<file path="config.mk">
export PLATFORM = asap7
export DESIGN_NAME = sync_fifo_wr_arbiter_flat
export DESIGN_NICKNAME = d
export VERILOG_FILES = /design/src/rtl/sync_fifo_wr_arbiter_if.sv /design/src/rtl/sync_fifo_wr_arbiter.sv /design/src/flat_wrapper.sv
export SDC_FILE = /design/constraint.sdc
export NUM_CORES = 1
export LEC_CHECK = 0
export ABC_AREA = 1
export CAP_MARGIN = 10
export CORE_MARGIN = 1
export CORE_UTILIZATION = 40
export CORNER = BC
export CTS_CLUSTER_DIAMETER = 50
export DETAILED_ROUTE_END_ITERATION = 7
export DONT_BUFFER_PORTS = 1
export GPL_ROUTABILITY_DRIVEN = 0
export PLACE_DENSITY_LB_ADDON = 0.2
export SLEW_MARGIN = 15
export SYNTH_ARGS = -nofsm -noshare
export SYNTH_HDL_FRONTEND = slang
export SYNTH_SLANG_ARGS = --single-unit
</file>
<file path="constraint.sdc">
# times in ps, capacitances in fF
create_clock -name clk_i -period 260 [get_ports clk_i]
set_input_delay 13 -clock clk_i [delete_from_list [all_inputs] [get_ports clk_i]]
set_output_delay 13 -clock clk_i [all_outputs]
set_load 1 [all_outputs]
</file>
<file path="src/rtl/sync_fifo_wr_arbiter_if.sv">
// Producer valid/ready bundle plus FIFO write-side signals for the write arbiter.
interface sync_fifo_wr_arbiter_if #(
    parameter int DATA_WIDTH = 32,
    parameter int NUM_REQ    = 4
);
    localparam int IDW = $clog2(NUM_REQ);

    logic [NUM_REQ-1:0]            req_valid_i;
    logic [NUM_REQ*DATA_WIDTH-1:0] req_data_i;
    logic [NUM_REQ-1:0]            req_ready_o;
    logic                          fifo_full_i;
    logic                          fifo_write_o;
    logic [DATA_WIDTH-1:0]         fifo_wr_data_o;
    logic [IDW-1:0]                grant_id_o;
    logic                          busy_o;

    modport master (
        output req_valid_i, req_data_i, fifo_full_i,
        input  req_ready_o, fifo_write_o, fifo_wr_data_o,
        input  grant_id_o, busy_o
    );

    modport slave (
        input  req_valid_i, req_data_i, fifo_full_i,
        output req_ready_o, fifo_write_o, fifo_wr_data_o,
        output grant_id_o, busy_o
    );
endinterface

</file>
<file path="src/rtl/sync_fifo_wr_arbiter.sv">
// Round-robin, burst-locked arbiter sharing one sync FIFO write port.
module sync_fifo_wr_arbiter #(
    parameter int DATA_WIDTH = 32,
    parameter int NUM_REQ    = 4,
    parameter int MAX_BURST  = 4
) (
    input  logic                   clk_i,
    input  logic                   rst_i,
    sync_fifo_wr_arbiter_if.slave  bus
);
    localparam int IDW = $clog2(NUM_REQ);
    localparam int CW  = $clog2(MAX_BURST + 1);

    localparam logic [0:0] S_IDLE  = 1'b0;
    localparam logic [0:0] S_BURST = 1'b1;

    localparam logic [IDW:0]   L_NREQ = (IDW+1)'(NUM_REQ);
    localparam logic [IDW-1:0] L_LAST = IDW'(NUM_REQ - 1);
    localparam logic [CW-1:0]  L_LBEAT = CW'(MAX_BURST - 1);

    logic [0:0]     r_state;
    logic [IDW-1:0] r_owner;
    logic [IDW-1:0] r_rr_ptr;
    logic [CW-1:0]  r_beat_cnt;

    logic [NUM_REQ-1:0]    w_rot;
    logic [IDW-1:0]        w_off;
    logic [IDW:0]          w_sum;
    logic [IDW-1:0]        w_pick;
    logic                  w_found;
    logic [DATA_WIDTH-1:0] w_slice [NUM_REQ];
    logic                  w_active;
    logic                  w_own_vld;
    logic                  w_beat;
    logic                  w_last;
    logic [IDW-1:0]        w_nxt_ptr;

    // Rotate valids so bit 0 is rr_ptr; lowest set bit is the winner offset.
    always_comb begin
        w_rot = NUM_REQ'({bus.req_valid_i, bus.req_valid_i} >> r_rr_ptr);
        w_off = '0;
        for (int i = NUM_REQ - 1; i >= 0; i--) begin
            if (w_rot[i]) w_off = IDW'(i);
        end
        w_found = |w_rot;
        w_sum   = {1'b0, r_rr_ptr} + {1'b0, w_off};
        w_pick  = (w_sum >= L_NREQ) ? IDW'(w_sum - L_NREQ) : IDW'(w_sum);
    end

    always_comb begin
        for (int i = 0; i < NUM_REQ; i++) begin
            w_slice[i] = bus.req_data_i[i*DATA_WIDTH +: DATA_WIDTH];
        end
    end

    assign w_active  = (r_state == S_BURST) && !rst_i;
    assign w_own_vld = bus.req_valid_i[r_owner];
    assign w_beat    = w_active && w_own_vld && !bus.fifo_full_i;
    assign w_last    = (r_beat_cnt == L_LBEAT);
    assign w_nxt_ptr = (r_owner == L_LAST) ? '0 : r_owner + 1'b1;

    assign bus.req_ready_o    = (w_active && !bus.fifo_full_i)
                              ? (NUM_REQ'(1) << r_owner) : '0;
    assign bus.fifo_write_o   = w_beat;
    assign bus.fifo_wr_data_o = w_beat ? w_slice[r_owner] : '0;
    assign bus.grant_id_o     = r_owner;
    assign bus.busy_o         = (r_state == S_BURST);

    always_ff @(posedge clk_i) begin
        if (rst_i) begin
            r_state    <= S_IDLE;
            r_owner    <= '0;
            r_rr_ptr   <= '0;
            r_beat_cnt <= '0;
        end else begin
            unique case (r_state)
                S_IDLE: begin
                    if (w_found) begin
                        r_owner    <= w_pick;
                        r_beat_cnt <= '0;
                        r_state    <= S_BURST;
                    end
                end
                S_BURST: begin
                    // Dropping valid releases even while the FIFO is full.
                    if (!w_own_vld || (w_beat && w_last)) begin
                        r_state    <= S_IDLE;
                        r_rr_ptr   <= w_nxt_ptr;
                        r_beat_cnt <= '0;
                    end else if (w_beat) begin
                        r_beat_cnt <= r_beat_cnt + 1'b1;
                    end
                end
                default: r_state <= S_IDLE;
            endcase
        end
    end
endmodule
</file>
<file path="src/flat_wrapper.sv">
// flat-port wrapper written by rule: the top's interface ports become plain ports
module sync_fifo_wr_arbiter_flat 
#(
    parameter int DATA_WIDTH = 32,
    parameter int NUM_REQ    = 4,
    parameter int MAX_BURST  = 4
)
  (clk_i, rst_i, bus_req_valid_i, bus_req_data_i, bus_fifo_full_i, bus_req_ready_o, bus_fifo_write_o, bus_fifo_wr_data_o, bus_grant_id_o, bus_busy_o);
  sync_fifo_wr_arbiter_if #(.DATA_WIDTH(DATA_WIDTH), .NUM_REQ(NUM_REQ)) bus_i ();
  input  logic clk_i;
  input  logic rst_i;
  input wire logic [$bits(bus_i.req_valid_i)-1:0] bus_req_valid_i;
  input wire logic [$bits(bus_i.req_data_i)-1:0] bus_req_data_i;
  input wire logic [$bits(bus_i.fifo_full_i)-1:0] bus_fifo_full_i;
  output wire logic [$bits(bus_i.req_ready_o)-1:0] bus_req_ready_o;
  output wire logic [$bits(bus_i.fifo_write_o)-1:0] bus_fifo_write_o;
  output wire logic [$bits(bus_i.fifo_wr_data_o)-1:0] bus_fifo_wr_data_o;
  output wire logic [$bits(bus_i.grant_id_o)-1:0] bus_grant_id_o;
  output wire logic [$bits(bus_i.busy_o)-1:0] bus_busy_o;
  assign bus_i.req_valid_i = bus_req_valid_i;
  assign bus_i.req_data_i = bus_req_data_i;
  assign bus_i.fifo_full_i = bus_fifo_full_i;
  assign bus_req_ready_o = bus_i.req_ready_o;
  assign bus_fifo_write_o = bus_i.fifo_write_o;
  assign bus_fifo_wr_data_o = bus_i.fifo_wr_data_o;
  assign bus_grant_id_o = bus_i.grant_id_o;
  assign bus_busy_o = bus_i.busy_o;
  sync_fifo_wr_arbiter #(.DATA_WIDTH(DATA_WIDTH), .NUM_REQ(NUM_REQ), .MAX_BURST(MAX_BURST)) u_core (.clk_i(clk_i), .rst_i(rst_i), .bus(bus_i));
endmodule
</file>
<file path="asap7_excerpts/config.mk">
# From asap7/config.mk (excerpt)
# The design's config.mk overrides what is set with ?=.
export DONT_USE_CELLS          = *x1p*_ASAP7* *xp*_ASAP7*
export DONT_USE_CELLS          += SDF* ICG*
export IO_PLACER_H             ?= M4
export IO_PLACER_V             ?= M5
export PLACE_DENSITY ?= 0.60
export MIN_ROUTING_LAYER       ?= M2
export MIN_CLK_ROUTING_LAYER   ?= M4
export MAX_ROUTING_LAYER       ?= M7
</file>
<file path="asap7_excerpts/tech.lef">
# From asap7/lef/asap7_tech_1x_201209.lef (excerpt)
LAYER M2
  TYPE ROUTING ;
  DIRECTION HORIZONTAL ;
  WIDTH 0.018 ;
  PITCH 0.045 0.036 ;
END M2
LAYER M3
  TYPE ROUTING ;
  DIRECTION VERTICAL ;
  PITCH 0.036 ;
  WIDTH 0.018 ;
END M3
LAYER M4
  TYPE ROUTING ;
  DIRECTION HORIZONTAL ;
  PITCH 0.048 ;
  WIDTH 0.024 ;
END M4
LAYER M5
  TYPE ROUTING ;
  DIRECTION VERTICAL ;
  PITCH 0.048 ;
  WIDTH 0.024 ;
END M5
LAYER M6
  TYPE ROUTING ;
  DIRECTION HORIZONTAL ;
  PITCH 0.064 ;
  WIDTH 0.032 ;
END M6
LAYER M7
  TYPE ROUTING ;
  DIRECTION VERTICAL ;
  PITCH 0.064 ;
  WIDTH 0.032 ;
  TYPE ROUTING ;
  DIRECTION VERTICAL ;
END M7
# From asap7/lef/asap7sc7p5t_28_R_1x_220121a.lef (excerpt)
SITE asap7sc7p5t
  CLASS CORE ;
  SIZE 0.054 BY 0.270 ;
END asap7sc7p5t
</file>
<file path="asap7_excerpts/setRC.tcl">
# From asap7/setRC.tcl (excerpt)
# kohm/um and fF/um, for estimates until the routed wires are extracted.
set_layer_rc -layer M2 -resistance 4.62311E-02 -capacitance 1.84542E-01
set_layer_rc -layer M3 -resistance 3.63251E-02 -capacitance 1.53955E-01
set_layer_rc -layer M4 -resistance 2.03083E-02 -capacitance 1.89434E-01
set_layer_rc -layer M5 -resistance 1.93005E-02 -capacitance 1.71593E-01
set_layer_rc -layer M6 -resistance 1.18619E-02 -capacitance 1.76146E-01
set_layer_rc -layer M7 -resistance 1.25311E-02 -capacitance 1.47030E-01
set_wire_rc -signal -resistance 3.23151E-02 -capacitance 1.73323E-01
set_wire_rc -clock -resistance 5.13971E-02 -capacitance 1.44549E-01
</file>
<file path="asap7_excerpts/cells.lib">
/* An excerpt, not the whole library; the values are those that the flow read. It holds, for a
   selection of cell families, the type with the most total area after synthesis of the first run.
   Some cells of the worst setup path after layout of the first run are included. Some of that
   path's arcs have their delay table, with only the index points near the path's slews and loads.
   Of an arc's conditions, only those that set its delay on the path are kept. Further tables are
   examples, with their first few index points only. All files have the units and conditions of the
   first. Other cells, attributes and tables are omitted. */
/* asap7/lib/NLDM/asap7sc7p5t_AO_RVT_FF_nldm_211120.lib.gz */
library (asap7sc7p5t_AO_RVT_FF_nldm_211120) {
  delay_model : table_lookup;
  capacitive_load_unit (1,ff);
  leakage_power_unit : "1pW";
  time_unit : "1ps";
  voltage_unit : "1V";
  nom_temperature : 0;
  nom_voltage : 0.77;
  operating_conditions (PVT_0P77V_0C) {
    process : 1;
    temperature : 0;
    voltage : 0.77;
  }
  lu_table_template (delay_template_7x7_x1) {
    variable_1 : input_net_transition;
    variable_2 : total_output_net_capacitance;
  }
  power_lut_template (power_template_7x7_x1) {
    variable_1 : input_transition_time;
    variable_2 : total_output_net_capacitance;
  }
  cell (AO22x1_ASAP7_75t_R) {
    area : 0.13122;
    leakage_power () {
      value : 71.8776;
    }
    pin (Y) {
      direction : output;
      function : "(A1 * A2) + (B1 * B2)";
      internal_power () {
        related_pin : "B2";
        when : "(!A1 * !A2 * B1)";
        rise_power (power_template_7x7_x1) {
          index_1 ("5, 10");
          index_2 ("0.72, 1.44");
          values ( \
            "0.130916, 0.136269", \
            "0.126474, 0.131515" \
          );
        }
      }
    }
    pin (A1) {
      direction : input;
      capacitance : 0.415121;
      rise_capacitance : 0.415121;
      fall_capacitance : 0.414887;
    }
    pin (A2) {
      direction : input;
      capacitance : 0.451093;
      rise_capacitance : 0.445555;
      fall_capacitance : 0.451093;
    }
    pin (B1) {
      direction : input;
      capacitance : 0.439486;
      rise_capacitance : 0.439486;
      fall_capacitance : 0.434294;
    }
    pin (B2) {
      direction : input;
      capacitance : 0.466129;
      rise_capacitance : 0.466129;
      fall_capacitance : 0.465552;
    }
  }
  cell (AOI22x1_ASAP7_75t_R) {
    area : 0.1458;
    pin (Y) {
      direction : output;
      function : "(!A1 * !B1) + (!A1 * !B2) + (!A2 * !B1) + (!A2 * !B2)";
      timing () {
        related_pin : "A1";
        timing_sense : negative_unate;
        timing_type : combinational;
        when : "(A2 * !B1 * B2)";
        cell_fall (delay_template_7x7_x1) {
          index_1 ("5, 10, 20, 40");
          index_2 ("0.72, 1.44");
          values ( \
            "6.03963, 7.5836", \
            "6.84524, 8.53401", \
            "8.01352, 9.9181", \
            "9.64191, 12.0172" \
          );
        }
      }
    }
    pin (A1) {
      direction : input;
      capacitance : 1.19891;
      rise_capacitance : 1.19891;
      fall_capacitance : 1.18192;
    }
    pin (A2) {
      direction : input;
      capacitance : 1.33496;
      rise_capacitance : 1.33496;
      fall_capacitance : 1.33453;
    }
    pin (B1) {
      direction : input;
      capacitance : 1.10319;
      rise_capacitance : 1.10246;
      fall_capacitance : 1.10319;
    }
    pin (B2) {
      direction : input;
      capacitance : 1.24856;
      rise_capacitance : 1.23395;
      fall_capacitance : 1.24856;
    }
  }
}
/* asap7/lib/NLDM/asap7sc7p5t_INVBUF_RVT_FF_nldm_220122.lib.gz */
library (asap7sc7p5t_INVBUF_RVT_FF_nldm_211120) {
  lu_table_template (delay_template_7x7_x1) {
    variable_1 : input_net_transition;
    variable_2 : total_output_net_capacitance;
  }
  cell (INVx1_ASAP7_75t_R) {
    area : 0.04374;
    pin (Y) {
      direction : output;
      function : "!A";
      timing () {
        related_pin : "A";
        timing_sense : negative_unate;
        timing_type : combinational;
        cell_fall (delay_template_7x7_x1) {
          index_1 ("10, 20, 40");
          index_2 ("2.88, 5.76");
          values ( \
            "11.3697, 17.9746", \
            "14.3589, 21.2492", \
            "18.6943, 27.2499" \
          );
        }
      }
    }
    pin (A) {
      direction : input;
      capacitance : 0.683716;
      rise_capacitance : 0.683678;
      fall_capacitance : 0.683716;
    }
  }
}
/* asap7/lib/NLDM/asap7sc7p5t_OA_RVT_FF_nldm_211120.lib.gz */
library (asap7sc7p5t_OA_RVT_FF_nldm_211120) {
  lu_table_template (delay_template_7x7_x1) {
    variable_1 : input_net_transition;
    variable_2 : total_output_net_capacitance;
  }
  power_lut_template (power_template_7x7_x1) {
    variable_1 : input_transition_time;
    variable_2 : total_output_net_capacitance;
  }
  cell (OA21x2_ASAP7_75t_R) {
    area : 0.10206;
    leakage_power () {
      value : 118.393;
    }
    pin (Y) {
      direction : output;
      function : "(A1 * B) + (A2 * B)";
      timing () {
        related_pin : "B";
        timing_sense : positive_unate;
        timing_type : combinational;
        when : "(A1 * !A2)";
        cell_rise (delay_template_7x7_x1) {
          index_1 ("80, 160");
          index_2 ("1.44, 2.88");
          values ( \
            "25.7161, 28.3808", \
            "31.0501, 33.8855" \
          );
        }
      }
      internal_power () {
        related_pin : "B";
        when : "(!A1 * A2)";
        rise_power (power_template_7x7_x1) {
          index_1 ("5, 10, 20");
          index_2 ("1.44, 2.88");
          values ( \
            "0.2211, 0.231332", \
            "0.215092, 0.224645", \
            "0.210249, 0.217085" \
          );
        }
      }
    }
    pin (A1) {
      direction : input;
      capacitance : 0.618357;
      rise_capacitance : 0.61012;
      fall_capacitance : 0.618357;
    }
    pin (A2) {
      direction : input;
      capacitance : 0.64849;
      rise_capacitance : 0.64849;
      fall_capacitance : 0.648421;
    }
    pin (B) {
      direction : input;
      capacitance : 0.636321;
      rise_capacitance : 0.636321;
      fall_capacitance : 0.629252;
    }
  }
}
/* asap7/lib/NLDM/asap7sc7p5t_SIMPLE_RVT_FF_nldm_211120.lib.gz */
library (asap7sc7p5t_SIMPLE_RVT_FF_nldm_250407) {
  lu_table_template (delay_template_7x7) {
    variable_1 : input_net_transition;
    variable_2 : total_output_net_capacitance;
  }
  cell (AND2x2_ASAP7_75t_R) {
    area : 0.08748;
    pin (Y) {
      direction : output;
      function : "(A * B)";
      timing () {
        related_pin : "A";
        timing_sense : positive_unate;
        timing_type : combinational;
        cell_rise (delay_template_7x7) {
          index_1 ("20, 40");
          index_2 ("11.52, 23.04, 46.08, 92.16");
          values ( \
            "32.1739, 47.51, 77.9639, 138.773", \
            "34.9042, 50.2666, 80.7151, 141.524" \
          );
        }
      }
    }
    pin (A) {
      direction : input;
      capacitance : 0.565527;
      rise_capacitance : 0.565527;
      fall_capacitance : 0.554236;
    }
    pin (B) {
      direction : input;
      capacitance : 0.577011;
      rise_capacitance : 0.576139;
      fall_capacitance : 0.577011;
    }
  }
  cell (NAND2x1_ASAP7_75t_R) {
    area : 0.08748;
    cell_leakage_power : 73.0228;
    leakage_power () {
      value : 73.0228;
    }
    pin (Y) {
      direction : output;
      function : "(!A) + (!B)";
      timing () {
        related_pin : "A";
        timing_sense : negative_unate;
        timing_type : combinational;
        cell_rise (delay_template_7x7) {
          index_1 ("5, 10, 20");
          index_2 ("2.88, 5.76");
          values ( \
            "13.6493, 21.2951", \
            "15.3268, 23.0008", \
            "18.764, 26.4519" \
          );
        }
      }
    }
    pin (A) {
      direction : input;
      capacitance : 1.07898;
      rise_capacitance : 1.07898;
      fall_capacitance : 1.04531;
    }
    pin (B) {
      direction : input;
      capacitance : 1.08055;
      rise_capacitance : 1.07894;
      fall_capacitance : 1.08055;
    }
  }
  cell (NOR2x1_ASAP7_75t_R) {
    area : 0.08748;
    cell_leakage_power : 45.8729;
    leakage_power () {
      value : 45.8729;
    }
    pin (Y) {
      direction : output;
      function : "(!A * !B)";
      timing () {
        related_pin : "B";
        timing_sense : negative_unate;
        timing_type : combinational;
        cell_rise (delay_template_7x7) {
          index_1 ("20, 40, 80");
          index_2 ("1.44, 2.88");
          values ( \
            "11.9025, 16.3684", \
            "15.1058, 20.9371", \
            "19.3293, 27.0275" \
          );
        }
      }
    }
    pin (A) {
      direction : input;
      capacitance : 1.08944;
      rise_capacitance : 1.05275;
      fall_capacitance : 1.08944;
    }
    pin (B) {
      direction : input;
      capacitance : 1.10419;
      rise_capacitance : 1.10419;
      fall_capacitance : 1.10223;
    }
  }
}
/* asap7/lib/NLDM/asap7sc7p5t_SEQ_RVT_FF_nldm_220123.lib */
library (asap7sc7p5t_SEQ_RVT_FF_nldm_220123) {
  cell (DFFHQNx1_ASAP7_75t_R) {
    area : 0.2916;
    leakage_power () {
      value : 150.698;
    }
    pin (QN) {
      direction : output;
      function : "IQN";
    }
    pin (CLK) {
      direction : input;
      capacitance : 0.52201;
      rise_capacitance : 0.517449;
      fall_capacitance : 0.52201;
    }
    pin (D) {
      direction : input;
      capacitance : 0.62135;
      rise_capacitance : 0.62135;
      fall_capacitance : 0.619256;
    }
    ff (IQN,IQNN) {
      clocked_on : "CLK";
      next_state : "!D";
    }
  }
}
</file>
Yosys cells after proc, flatten, opt, wreduce, memory -nomap -nowiden
Index checks and enable logic that the tools add are counted.
{"block": "op_classes", "muxes": 20, "magnitude_cmp": 3, "reduce_logical": 13, "addsub": 4, "n_eq_ne": 4, "n_shift": 2, "bitwise": 2}
{"operator": "2-to-1 mux 32 bit", "n": 3}
{"operator": "binary-select mux 32 bit (select 2 bit)", "n": 1}
{"operator": "2-to-1 mux 2 bit", "n": 6}
{"operator": "2-to-1 mux 3 bit", "n": 3}
{"operator": "right shift 8 x 2 -> 4 bit", "n": 1}
{"operator": "greater-or-equal comparator 3 bit, second input constant", "n": 2}
{"operator": "case mux 3 bit (2 select lines)", "n": 1}
{"operator": "AND reduction 2 bit", "n": 3}
{"operator": "logical AND 1 bit", "n": 5}
{"operator": "2-to-1 mux 4 bit", "n": 1}
{"operator": "OR reduction 4 bit", "n": 1}
{"operator": "left shift 1 x 2 -> 4 bit, first input constant", "n": 1}
{"operator": "adder 2 x 2 -> 3 bit", "n": 1}
{"operator": "adder 3 x 1 -> 3 bit, second input constant", "n": 1}
{"operator": "equality test 3 x 2 -> 1 bit, second input constant", "n": 1}
{"operator": "logical NOT 1 bit", "n": 3}
{"operator": "< comparator 2 x 3 -> 1 bit, second input constant", "n": 1}
{"operator": "2-to-1 mux 1 bit", "n": 3}
{"operator": "!= test 3 bit, second input constant", "n": 1}
{"operator": "inverter 2 -> 3 bit", "n": 1}
{"operator": "adder 2 x 1 -> 2 bit, second input constant", "n": 1}
{"operator": "binary-select mux 1 bit (select 2 bit)", "n": 1}
{"operator": "equality test 2 bit, second input constant", "n": 1}
{"operator": "!= test 2 x 1 -> 1 bit, second input constant", "n": 1}
{"operator": "other kinds (4)", "n": 4}
{"block": "word_totals", "inputBits": 135, "out_inout_bits": 40, "elab_cells": 52, "register_bits": 8}

Depth between registers and ports, before layout
Gate-level depths: netlist of the first run.
{"block": "logic_depth", "depth_word": 8, "ltp_mapped": 10, "ltp_nobuf": 10}

Worst setup path after synthesis of the first run
Ideal clock, no wire load.
{"block": "synth_path", "path_kind": "reg2reg", "startpoint": "reg u_core.r_rr_ptr[0]", "endpoint": "reg u_core.r_owner[1], in the netlist u_core.bus.grant_id_o[1]", "path_slack_ps": 56.9, "t_arrival_ps": 187.7, "setup_ps": 15.4, "period_less_slack_ps": 203.1, "path_buffers": 1, "required_ps": 244.6, "path_stages_with_launch": 11, "path_cell_list": "DFFHQNx1 > INVx2 > NAND2x1 > AOI21x1 > NOR2x2 > NAND2x2 > OA21x2 > BUFx6f > INVx3 > AO21x1 > AOI21x1"}
{"block": "synth_via", "elab_chain_cells": 8, "word_cells_on_any_way": 11, "classes_between": "add/sub (2); order compare (1); shift (1); mux (5); reduce/logical (2)"}
{"element": "from (decl)", "line_no": "sync_fifo_wr_arbiter.sv:23", "text": "logic [IDW-1:0] r_rr_ptr;"}
{"element": "from (signal assigned)", "line_no": "sync_fifo_wr_arbiter.sv:88", "text": "r_rr_ptr <= w_nxt_ptr;"}
{"element": "right shift 8 x 2 -> 4 bit", "line_no": "sync_fifo_wr_arbiter.sv:40", "text": "w_rot = NUM_REQ'({bus.req_valid_i, bus.req_valid_i} >> r_rr_ptr);"}
{"element": "2-to-1 mux 2 bit (4 in series)", "line_no": "sync_fifo_wr_arbiter.sv:43", "text": "if (w_rot[i]) w_off = IDW'(i);"}
{"element": "adder 2 x 2 -> 3 bit", "line_no": "sync_fifo_wr_arbiter.sv:46", "text": "w_sum = {1'b0, r_rr_ptr} + {1'b0, w_off};"}
{"element": "greater-or-equal comparator 3 bit / subtractor 2 x 1 -> 2 bit (equally long branches)", "line_no": "sync_fifo_wr_arbiter.sv:47", "text": "w_pick = (w_sum >= L_NREQ) ? IDW'(w_sum - L_NREQ) : IDW'(w_sum);"}
{"element": "2-to-1 mux 2 bit", "line_no": "sync_fifo_wr_arbiter.sv:47"}
{"element": "to (signal assigned)", "line_no": "sync_fifo_wr_arbiter.sv:79", "text": "r_owner <= w_pick;"}
{"element": "to (decl)", "line_no": "sync_fifo_wr_arbiter.sv:22", "text": "logic [IDW-1:0] r_owner;"}
Several ways; a longest one is shown, not always the timed one.
A chain may end at the register's enable or synchronous reset.

Worst setup path after layout of the first run
{"block": "layout_path", "startpoint": "reg u_core.r_owner[0], in the netlist u_core.bus.grant_id_o[0]", "endpoint": "out bus_fifo_wr_data_o[26]"}
{"block": "layout_via", "elab_chain_cells": 5, "word_cells_on_any_way": 9, "classes_between": "mux (6); bitwise (1); reduce/logical (2)"}
{"element": "binary-select mux 1 bit (select 2 bit)", "line_no": "sync_fifo_wr_arbiter.sv:57", "text": "assign w_own_vld = bus.req_valid_i[r_owner];"}
{"element": "2-to-1 mux 1 bit (not written as such)", "line_no": "sync_fifo_wr_arbiter.sv:57"}
{"element": "logical AND 1 bit (2 in series)", "line_no": "sync_fifo_wr_arbiter.sv:58", "text": "assign w_beat = w_active && w_own_vld && !bus.fifo_full_i;"}
{"element": "net bus_fifo_write_o", "line_no": "flat_wrapper.sv:16", "text": "output wire logic [$bits(bus_i.fifo_write_o)-1:0] bus_fifo_write_o;"}
{"element": "2-to-1 mux 32 bit", "line_no": "sync_fifo_wr_arbiter.sv:65", "text": "assign bus.fifo_wr_data_o = w_beat ? w_slice[r_owner] : '0;"}
{"element": "to (decl)", "line_no": "flat_wrapper.sv:17", "text": "output wire logic [$bits(bus_i.fifo_wr_data_o)-1:0] bus_fifo_wr_data_o;"}
The timed path passes the listed nets, and every way through them passes these cells. The select of a mux whose other input is x is not followed.

Use of the excerpt's cells after synthesis of the first run
{"cell_type": "AO22x1", "n": 64, "area_um2": 8.398}
{"cell_type": "OA21x2", "n": 39, "area_um2": 3.980}
{"cell_type": "DFFHQNx1", "n": 8, "area_um2": 2.333}
{"cell_type": "NAND2x1", "n": 17, "area_um2": 1.487}
{"cell_type": "NOR2x1", "n": 14, "area_um2": 1.225}
{"cell_type": "AND2x2", "n": 9, "area_um2": 0.787}
{"cell_type": "INVx1", "n": 14, "area_um2": 0.612}
{"cell_type": "AOI22x1", "n": 2, "area_um2": 0.292}
{"cell_type": "other types (18)", "n": 70, "area_um2": 7.815}
{"cell_type": "all cells", "n": 237, "area_um2": 26.929}

Slew, load and delay along the final worst setup path of the first run
With extracted wires. A load is pins plus wire; the timer also models wire resistance, so a delay can differ from the table's value at that load.
{"block": "layout_launch", "path_kind": "reg2out", "launch_clk_at_ps": 27.2}
{"cell_type": "DFFHQNx1", "pins": "CLK to QN", "edge_in_out": "rise to rise", "wire_delay_in_ps": 0.0, "input_slew_ps": 11.0, "load_fF": 4.39, "arc_delay_ps": 48.9}
{"cell_type": "INVx1", "pins": "A to Y", "edge_in_out": "rise to fall", "wire_delay_in_ps": 0.4, "input_slew_ps": 35.7, "load_fF": 3.17, "arc_delay_ps": 18.5}
{"cell_type": "NOR2x1", "pins": "B to Y", "edge_in_out": "fall to rise", "wire_delay_in_ps": 0.2, "input_slew_ps": 23.9, "load_fF": 1.97, "arc_delay_ps": 14.2}
{"cell_type": "AOI22x1", "pins": "A1 to Y", "edge_in_out": "rise to fall", "wire_delay_in_ps": 0.1, "input_slew_ps": 18.8, "load_fF": 1.08, "arc_delay_ps": 8.8}
{"cell_type": "NAND2x1", "pins": "A to Y", "edge_in_out": "fall to rise", "wire_delay_in_ps": 0.0, "input_slew_ps": 15.5, "load_fF": 3.82, "arc_delay_ps": 19.4}
{"cell_type": "AND2x2", "pins": "A to Y", "edge_in_out": "rise to rise", "wire_delay_in_ps": 0.5, "input_slew_ps": 29.3, "load_fF": 26.64, "arc_delay_ps": 46.1}
{"cell_type": "OA21x2", "pins": "B to Y", "edge_in_out": "rise to rise", "wire_delay_in_ps": 14.5, "input_slew_ps": 100.6, "load_fF": 1.76, "arc_delay_ps": 27.6}
{"block": "layout_path_end", "t_arrival_ps": 226.8, "required_ps": 247.0, "path_slack_ps": 20.2}

==> impl_metrics.env, run 1 <==
export IMPL_track_usage_pct=7.91
export IMPL_final_common_cell="AO22x1"
export IMPL_power_leakage_uw=0.0155
export IMPL_area_delta_synth_final_pct=3.47
export IMPL_crit_fanout=33
export IMPL_cts_tree="built"
export IMPL_path_clk_slew_ps=12
export IMPL_post_cts_setup_buffers=0
export IMPL_port_buffers=0
export IMPL_report_final_slew_viol_count=0
export IMPL_yosys_warnings=1
export IMPL_wl_per_cell_um=2.63
export IMPL_fin_crit_ps=240
export IMPL_status="finished, final reports clean"
export IMPL_dp_hpwl_um=620
export IMPL_max_freq_mhz=4170
export IMPL_skew_ps=1.50
export IMPL_hold_start="rst_i"
export IMPL_viasPerCell=7.99
export IMPL_synth_comb_area_leader="compound AO/OA/AOI/OAI gates"
export IMPL_holdBufCountCts=3
export IMPL_rr_startpoint="u_core.r_rr_ptr[0]"
export IMPL_maxCapViolations=0
export IMPL_final_cell_mix="AO22x1 (64), OA21x2 (39), NAND2x1 (17), AOI21x1 (15)"
export IMPL_finalSetupViolations=0
export IMPL_fin_area_um2=27.9
export IMPL_die_h_um=10.2
export IMPL_synthesis_area_um2=26.9
export IMPL_ir_worst_vdd_mv=4.10
export IMPL_htree_levels=1
export IMPL_nNetsFinal=367
export IMPL_hold_end="u_core.r_beat_cnt[2]"
export IMPL_reg2reg_depth=9
export IMPL_grt_pass1_vias=2276
export IMPL_cp_arrival_ps=227
export IMPL_grt_start_max_net_pins=35
export IMPL_fp_row_count=30
export IMPL_die_width_um=10.2
export IMPL_synth_seq_area_share_pct=8.66
export IMPL_cts_buffers=3
export IMPL_synthTopCellsByArea="AO22x1 (31%), OA21x2 (15%), DFFHQNx1 (8.7%), AOI21x1 (6.5%), OAI21x1 (5.6%)"
export IMPL_avgSynthCellArea_um2=0.114
export IMPL_cts_resized=0
export IMPL_ff2ff_setup_slack_ps=36
export IMPL_drc=0
export IMPL_max_slew_margin_rel_pct=68.6
export IMPL_powerDensity_nw_per_um2=22500
export IMPL_grt_remaining_overflow=0
export IMPL_clk_latency_ps=28
export IMPL_hold_viol=0
export IMPL_die_area_um2=104
export IMPL_yosys_area_top_type_share_pct=31.2
export IMPL_core_area_um2=66.0
export IMPL_tightest_slew_ps=101
export IMPL_synth_compound_area_share_pct=60.5
export IMPL_wl_um=762
export IMPL_synth_seq_cells=8
export IMPL_synthSimpleGateAreaFrac_pct=19.2
export IMPL_fin_setup_tns_ps=0
export IMPL_yosys_area_share_adder_pct=0
export IMPL_clock_sinks=8
export IMPL_num_vias=2316
export IMPL_syn_num_nets=372
export IMPL_drive_gt1_share_pct=30.9
export IMPL_synth_xor_area_share_pct=1.19
export IMPL_yosysUniqueCellTypes=26
export IMPL_final_antenna_net_count=0
export IMPL_worst_r2r_endpoint="u_core.r_beat_cnt[1]"
export IMPL_startpoint_type="register"
export IMPL_syn_inst=237
export IMPL_min_path_cells=3
export IMPL_grt_pass1_wl_mm=1.05
export IMPL_initial_core_util_pct=40.8
export IMPL_rsz0062_at_grt="false"
export IMPL_place_area_um2=27.4
export IMPL_cp_data_required_time_ps=247
export IMPL_drtIter0Drc=36
export IMPL_hold_path_class="input port to register"
export IMPL_antenna_cells=0
export IMPL_critPathKind="register to output pin"
export IMPL_io_pin_count=175
export IMPL_synth_top_area_cell="AO22x1"
export IMPL_crit_start="u_core.bus.grant_id_o[0]"
export IMPL_cts_root_buf="BUFx2"
export IMPL_worst_setup_path_end_kind="output pin"
export IMPL_finalCritPeriodShare_pct=92.2
export IMPL_clock_path_buffers=2
export IMPL_dr_pass1_iters=4
## worst max-delay path by stage
| stage | slack (ps) | to | cells after the start |
|---|---|---|---|
| after global routing | 12 | bus_fifo_wr_data_o[26] | 6 |
| after detailed placement | 45 | u_core.bus.grant_id_o[0] | 8 |
| after CTS | 22 | bus_fifo_wr_data_o[26] | 6 |
| after global placement | 48 | u_core.bus.grant_id_o[0] | 8 |
| after floorplan | 57 | u_core.bus.grant_id_o[1] | 10 |
| final | 20 | bus_fifo_wr_data_o[26] | 6 |
## power breakdown
group / total (uW) / internal (uW) / switching (uW)
Sequential: 78.6 / 67.6 / 11.1
Combinational: 518 / 205 / 313
Clock: 31.2 / 15.5 / 15.7
Total: 627 / 288 / 340
## cell families after synthesis
group | Yosys count
compound gates | 137
xor+xnor | 2
buf+inv | 38
flops | 8
simple gates | 52
## cell type report
cell class,count,area (um2)
Clock buffer,3,0.219
Sequential cell,8,2.33
Fill cell,337,38.2
Tap cell,60,1.75
Multi-Input combinational cell,191,21.8
Inverter,18,0.948
Timing Repair Buffer,10,0.831
## metal layers
layer  track usage, %  vias up  share of wire, %  wire length, um
M1                  -      871                 -                -
M2               16.0     1114                29              220
M3               14.6      237                38              287
M4               4.29       94                20              152
M5               4.13        0                13              101
M6                  0        0                 0                0
M7                  0        -                 0                0
## worst max-delay path: stages, from the launching register on
cell and delay [ps]:
DFFHQNx1 49, INVx1 19, NOR2x1 14, AOI22x1 9
NAND2x1 19, AND2x2 46, OA21x2 28
## cell usage after synthesis, drive strengths merged
master	n
AO21	4
AOI22	2
NOR3	5
XNOR2	1
NOR2	16
OA21	39
NAND3	1
XOR2	1
DFFHQN	8
AO22	64
AOI21	15
AND2	9
OAI21	13
BUF	20
INV	18
AND3	1
NAND2	18
OR3	2
## state kept, by name (all words and copies together), names as in the netlist
| signal | cells |
|---|---|
| u_core.bus.busy_o | 1 |
| u_core.r_rr_ptr | 2 |
| u_core.r_beat_cnt | 3 |
| u_core.bus.grant_id_o | 2 |
## through the flow
stage / total power (uW) / hold WS (ps) / utilization (%) / setup slack, ps / std cells
floorplan: 582 / 19.8 / - / 56.9 / 237
global placement: 596 / 8.56 / 41.5 / 47.8 / 284
detailed placement: 598 / 8.84 / 41.5 / 45.0 / 284
CTS: 630 / 9.89 / 42.2 / 22.2 / 290
global route: 654 / 11.1 / 42.2 / 11.6 / 290
finish: 627 / 10.5 / 42.2 / 20.2 / 290
No activity file was read; power rests on OpenSTA's default activity.
==> run 2, diff against run 1 <==
==> constraint.sdc (replaced) <==
# times in ps, capacitances in fF
create_clock -name clk_i -period 290 [get_ports clk_i]
set_input_delay 14.5 -clock clk_i [delete_from_list [all_inputs] [get_ports clk_i]]
set_output_delay 14.5 -clock clk_i [all_outputs]
set_load 1 [all_outputs]
==> run 2 against run 1 <==
  * Wire length rose by 1.4%
  * Flip-flop and latch count unchanged
  * Global-route usage rose by 0.21 points
  * Hold slack better by 1.1 ps
  * Utilization is 0.13 points lower
  * First-iteration DRC count fell by 2.8%
  * Sequential share of layout area barely moved
  * Critical path type is now register to register
  * Highest routed layer unchanged
==> impl_metrics.env, run 2 (synthesis gave the netlist of run 1 again) <==
export IMPL_initial_core_util_pct=40.8
export IMPL_fp_row_count=30
export IMPL_largest_reg_flops=3
export IMPL_clk_latency_ps=27
export IMPL_clock_sinks=8
export IMPL_clock_path_buffers=2
export IMPL_crit_fanout=9
export IMPL_drive_gt1_share_pct=30.6
export IMPL_critPathKind="register to register"
export IMPL_drc=0
export IMPL_cp_data_required_time_ps=311
export IMPL_startpoint_type="register"
export IMPL_dr_pass1_iters=3
export IMPL_power_leakage_uw=0.0154
export IMPL_powerDensity_nw_per_um2=20100
export IMPL_port_buffers=0
export IMPL_final_common_cell="AO22x1"
export IMPL_path_clk_slew_ps=11
export IMPL_stdcell_count=289
export IMPL_place_area_um2=27.3
export IMPL_post_cts_setup_buffers=0
export IMPL_nNetsFinal=366
export IMPL_hold_viol=0
export IMPL_hold_path_class="input port to register"
export IMPL_area_delta_synth_final_pct=3.14
export IMPL_drtIter0Drc=35
export IMPL_drt_m2_wl_um=235
export IMPL_status="finished, final reports clean"
export IMPL_track_usage_pct=8.12
export IMPL_wl_m3_um=286
export IMPL_final_util_pct=42.1
export IMPL_rsz0062_at_grt="false"
export IMPL_antenna_cells=0
export IMPL_worst_setup_path_end_kind="register"
export IMPL_dr_wl_m4_um=151
export IMPL_final_cell_mix="AO22x1 (64), OA21x2 (39), NAND2x1 (17), AOI21x1 (15)"
export IMPL_grt_start_max_net_pins=35
export IMPL_tightest_slew_ps=94.3
export IMPL_seqCellArea_um2=2.33
export IMPL_die_area_um2=104
export IMPL_fin_crit_ps=242
export IMPL_placed_cells=283
export IMPL_die_width_um=10.2
export IMPL_maxCapViolations=0
export IMPL_viasPerCell=7.97
export IMPL_finalCritPeriodShare_pct=83.5
export IMPL_fillers=358
export IMPL_core_area_um2=66.0
export IMPL_max_freq_mhz=4130
export IMPL_cp_arrival_ps=263
export IMPL_multi_input_area_um2=21.8
export IMPL_cts_tree="built"
export IMPL_wl_um=773
export IMPL_grt_pass1_vias=2300
export IMPL_htree_levels=1
export IMPL_grt_remaining_overflow=0
export IMPL_report_final_slew_viol_count=0
export IMPL_final_antenna_net_count=0
export IMPL_io_pin_count=175
export IMPL_skew_ps=1.26
export IMPL_num_vias=2302
export IMPL_ir_worst_vdd_mv=4.08
export IMPL_cts_buffers=3
export IMPL_cts_resized=0
export IMPL_max_slew_margin_rel_pct=70.5
export IMPL_fin_area_um2=27.8
export IMPL_cts_root_buf="BUFx2"
export IMPL_finalSetupViolations=0
export IMPL_regMostFlops="u_core.r_beat_cnt"
export IMPL_wl_per_cell_um=2.67
export IMPL_die_h_um=10.2
export IMPL_dp_hpwl_um=634
export IMPL_fin_setup_tns_ps=0
export IMPL_grt_pass1_wl_mm=1.08
-- run 2: changes by cell type in the layout (fill, tap and decap cells not counted) --
cell   before  now
BUFx3       7    6
-- run 2: worst max-delay path: stages (launching register included) --
cell	delay, ps
DFFHQNx1	65
INVx2	24
NAND2x1	19
AOI21x1	12
NOR2x2	16
NAND2x2	13
OA21x2	32
OR3x1	26
AOI21x1	9
BUFx2	14
-- run 2: final timing paths --
kind / from / end / slack (ps) / cells after the start
worst min-delay path: rst_i / u_core.r_beat_cnt[1] / 12 / 3
worst max-delay path: u_core.r_rr_ptr[0] / u_core.r_beat_cnt[2] / 48 / 9
worst max register to register: u_core.r_rr_ptr[0] / u_core.r_beat_cnt[2] / 48 / 9
worst min register to register: u_core.r_beat_cnt[1] / u_core.r_beat_cnt[1] / 52 / 2
-- run 2: report_power, final --
part           leakage [uW]  switching [uW]  internal (uW)
sequential          0.00130            24.9           60.7
clock              0.000130            13.8           13.8
combinational        0.0140             264            181
total                0.0154             302            256
-- run 2: metal layers --
layer | global-route usage [%] | vias up | part of all wire [%]
M7 | 0 | - | 0
M6 | 0 | 0 | 0
M5 | 3.50 | 0 | 13
M4 | 4.69 | 94 | 20
M3 | 15.0 | 230 | 37
M2 | 16.7 | 1109 | 30
M1 | - | 869 | -
-- run 2: per-stage QoR --
step / setup slack (ps) / total power (uW) / hold WS [ps]
5_1_grt: 38.4 / 584 / 12.1
2_1_floorplan: 86.9 / 522 / 21.3
6_report: 47.8 / 558 / 11.6
3_3_place_gp: 60.9 / 531 / 10.2
4_1_cts: 48.8 / 562 / 11.1
3_5_place_dp: 55.2 / 533 / 10.4
-- run 2: area by class of cell --
cell class                 instances  share of cell area (%)
clock buffer                       3                   0.787
inverter                          18                    3.41
multi-input combinational        191                    78.4
sequential                         8                    8.40
tap                               60                    6.30
timing repair buffer               9                    2.68
-- run 2: timing repair --
action,CTS,global route
hold buffers,3,0
hold endpoints to repair,6,0
endpoints found under the setup margin,0,0
==> run 3, diff against run 2 <==
--- a/config.mk
+++ b/config.mk
@@ -5,7 +5,7 @@
 export SDC_FILE = /design/constraint.sdc
 export NUM_CORES = 1
 export LEC_CHECK = 0
-export ABC_AREA = 1
+export ABC_AREA = 0
 export CAP_MARGIN = 10
 export CORE_MARGIN = 1
 export CORE_UTILIZATION = 40
==> constraint.sdc (replaced) <==
# times in ps, capacitances in fF
create_clock -name clk_i -period 200 [get_ports clk_i]
set_input_delay 10 -clock clk_i [delete_from_list [all_inputs] [get_ports clk_i]]
set_output_delay 10 -clock clk_i [all_outputs]
set_load 1 [all_outputs]
==> run 3 against run 2 <==
  * The flow now finishes with violations (negative setup slack)
  * Cell count grew 22%
  * Synthesized cell count up 22%
  * Global-route usage grew 0.86 points
  * Clock skew up 0.096 ps
  * Clock power grew 50%
  * First-iteration DRC count rose by 40%
  * Hold slack worse by 0.21 ps
  * Critical path type is now register to output pin
  * Critical endpoint is now bus_fifo_wr_data_o[22]
==> impl_metrics.env, run 3 <==
export IMPL_syn_num_nets=425
export IMPL_postSynth_asyncResetShare_pct=0
export IMPL_area_delta_synth_final_pct=15.4
export IMPL_initial_core_util_pct=42.0
export IMPL_fin_crit_ps=204
export IMPL_die_width_um=10.4
export IMPL_grt_start_max_net_pins=37
export IMPL_crit_fanout=8
export IMPL_powerDensity_nw_per_um2=13500
export IMPL_dp_hpwl_um=626
export IMPL_cp_slowest_cell="DFFHQNx2"
export IMPL_tightest_slew_ps=79.9
export IMPL_cts_buffers=3
export IMPL_hold_viol=0
export IMPL_path_clk_slew_ps=11
export IMPL_cp_data_required_time_ps=190
export IMPL_grt_pass1_wl_mm=1.27
export IMPL_synth_seq_cells=8
export IMPL_final_cell_mix="AO21x1 (66), AND2x2 (49), OR2x2 (35), OA211x2 (34), AND2x4 (18)"
export IMPL_yosys_area_top_type_share_pct=20.6
export IMPL_yosys_warnings=1
export IMPL_htree_levels=1
export IMPL_critPathKind="register to output pin"
export IMPL_largest_reg_flops=3
export IMPL_power_uw=442
export IMPL_clock_path_buffers=2
export IMPL_num_vias=2613
export IMPL_cts_tree="built"
export IMPL_report_final_slew_viol_count=0
export IMPL_antenna_cells=0
export IMPL_final_antenna_net_count=0
export IMPL_wl_um=849
export IMPL_die_h_um=10.4
export IMPL_regMostFlops="u_core.r_beat_cnt"
export IMPL_dr_pass1_iters=3
export IMPL_post_place_ws_ps=-1.40
export IMPL_grt_remaining_overflow=0
export IMPL_wl_per_cell_um=2.41
export IMPL_clock_sinks=8
export IMPL_finalSetupViolations=32
export IMPL_synth_seq_area_share_pct=8.20
export IMPL_syn_inst=290
export IMPL_viasPerCell=7.40
export IMPL_drc=0
export IMPL_clk_latency_ps=28
export IMPL_max_freq_mhz=4900
export IMPL_grt_pass1_vias=2550
export IMPL_seqCellArea_um2=2.35
export IMPL_track_usage_pct=8.98
export IMPL_fp_row_count=30
export IMPL_rsz0062_at_grt="true"
export IMPL_power_leakage_uw=0.0273
export IMPL_ys_flop_type="DFFHQNx1"
export IMPL_maxCapViolations=0
export IMPL_skew_ps=1.36
export IMPL_drive_gt1_share_pct=60.1
export IMPL_avgSynthCellArea_um2=0.0981
export IMPL_nNetsFinal=430
export IMPL_yosysMostFrequentCell="AND2x2"
export IMPL_violations="negative setup slack"
export IMPL_port_buffers=0
export IMPL_synth_common_cells="AND2x2 (67), AO21x1 (66), OR2x2 (35)"
export IMPL_cp_arrival_ps=194
export IMPL_synthesis_area_um2=28.5
export IMPL_io_pin_count=175
export IMPL_reg2reg_depth=8
export IMPL_die_area_um2=109
export IMPL_core_area_um2=67.8
export IMPL_hold_start="rst_i"
export IMPL_fillers=381
export IMPL_multi_input_area_um2=25.0
export IMPL_max_slew_margin_rel_pct=75.0
export IMPL_status="complete, but fails checks"
export IMPL_cpPeakStageDelay_ps=54
export IMPL_worst_path_most_repeated_cell="OA211x2"
export IMPL_min_path_cells=3
export IMPL_rr_startpoint="u_core.bus.grant_id_o[1]"
export IMPL_ir_worst_vdd_mv=2.58
export IMPL_postLayoutSetupSlackWorst_ps=-3.96
export IMPL_cts_root_buf="BUFx2"
export IMPL_synthTopCellsByArea="AND2x2 (21%), AO21x1 (20%), OA211x2 (14%), OR2x2 (11%), DFFHQNx1 (8.2%)"
export IMPL_worst_setup_path_end_kind="output pin"
export IMPL_crit_start="u_core.bus.grant_id_o[1]"
export IMPL_drtIter0Drc=49
export IMPL_ff2ff_setup_slack_ps=7
export IMPL_final_common_cell="AO21x1"
export IMPL_synth_top_area_cell="AND2x2"
export IMPL_startpoint_type="register"
export IMPL_hold_path_class="input port to register"
export IMPL_yosysUniqueCellTypes=29
export IMPL_finalCritPeriodShare_pct=102
export IMPL_crit_chain="NAND2x1 > OA211x2 > OR2x6 > NOR2x2 > OA211x2"
-- run 3: cell count changes in the layout (fill, tap and decap cells not counted), sizes merged, moves of 9 or more --
cell,before,now
OA211,0,34
NAND2,18,9
OA21,39,1
OR2,0,36
BUF,12,26
AO22,64,1
AND2,9,67
NOR2,16,7
AOI21,15,1
AO21,4,66
OAI21,13,2
-- run 3: layer usage --
metal,wire length [um],GRT usage [%],vias up,share of wire [%]
M2,281,18.2,1250,33
M7,0,0,-,0
M1,-,-,1020,-
M6,0,0,0,0
M4,136,5.28,89,16
M5,79,4.57,0,9.3
M3,352,16.3,254,41
-- run 3: worst paths after layout --
path / endpoint
worst max-delay path: bus_fifo_wr_data_o[22]
worst min-delay path: u_core.r_rr_ptr[0]
worst max register to register: u_core.bus.busy_o
worst min register to register: u_core.r_beat_cnt[2]
-- run 3: logic make-up (layout without fill, tap and decap cells) --
group | Yosys count | count (layout) | synth area share (%)
AND/OR/NAND/NOR | 130 | 134 | 40.6
AO/OA/AOI/OAI | 113 | 113 | 40.9
XOR/XNOR | 1 | 1 | 0.564
flip-flops | 8 | 8 | 8.20
buffers and inverters | 38 | 37 | 9.68
-- run 3: repair_timing --
item,in CTS,in global routing
hold buffers,3,0
pin swaps,41,19
cloned,6,0
gates resized for setup,35,5
hold endpoints to repair,8,0
setup buffers,6,1
endpoints found under the setup margin,32,32
-- run 3: power breakdown --
part	leakage (uW)	internal, uW	total [uW]	switching, uW
Sequential	0.00134	69.6	78.1	8.49
Clock	0.000130	20.1	41.4	21.3
Combinational	0.0258	188	323	134
-- run 3: metrics by stage --
step                setup TNS, ps  std cells  hold WS (ps)  instance area [um2]  util (%)
floorplan                       0        290          26.1                 28.5         -
global placement                0        334          5.69                 29.0      42.8
detailed placement          -15.8        334          5.94                 29.0      42.8
CTS                          -102        352          10.6                 32.6      48.1
global route                 -267        353          11.2                 32.8      48.5
finish                      -72.4        353          11.4                 32.8      48.5
-- run 3: critical path: cells and delay by family, from the launching register on --
| family | cells | cell delay (ps) |
|---|---|---|
| AOI/OAI and AO/OA | 2 | 59 |
| DFF | 1 | 54 |
| and+or+nand+nor | 3 | 50 |
-- run 3: layout make-up --
cell class              instances  share of cell area, %
multi-input cells             248                   76.2
inverters                      11                   1.55
flip-flops and latches          8                   7.15
repair buffers                 23                   9.14
well taps                      60                   5.33
clock buffers                   3                  0.666
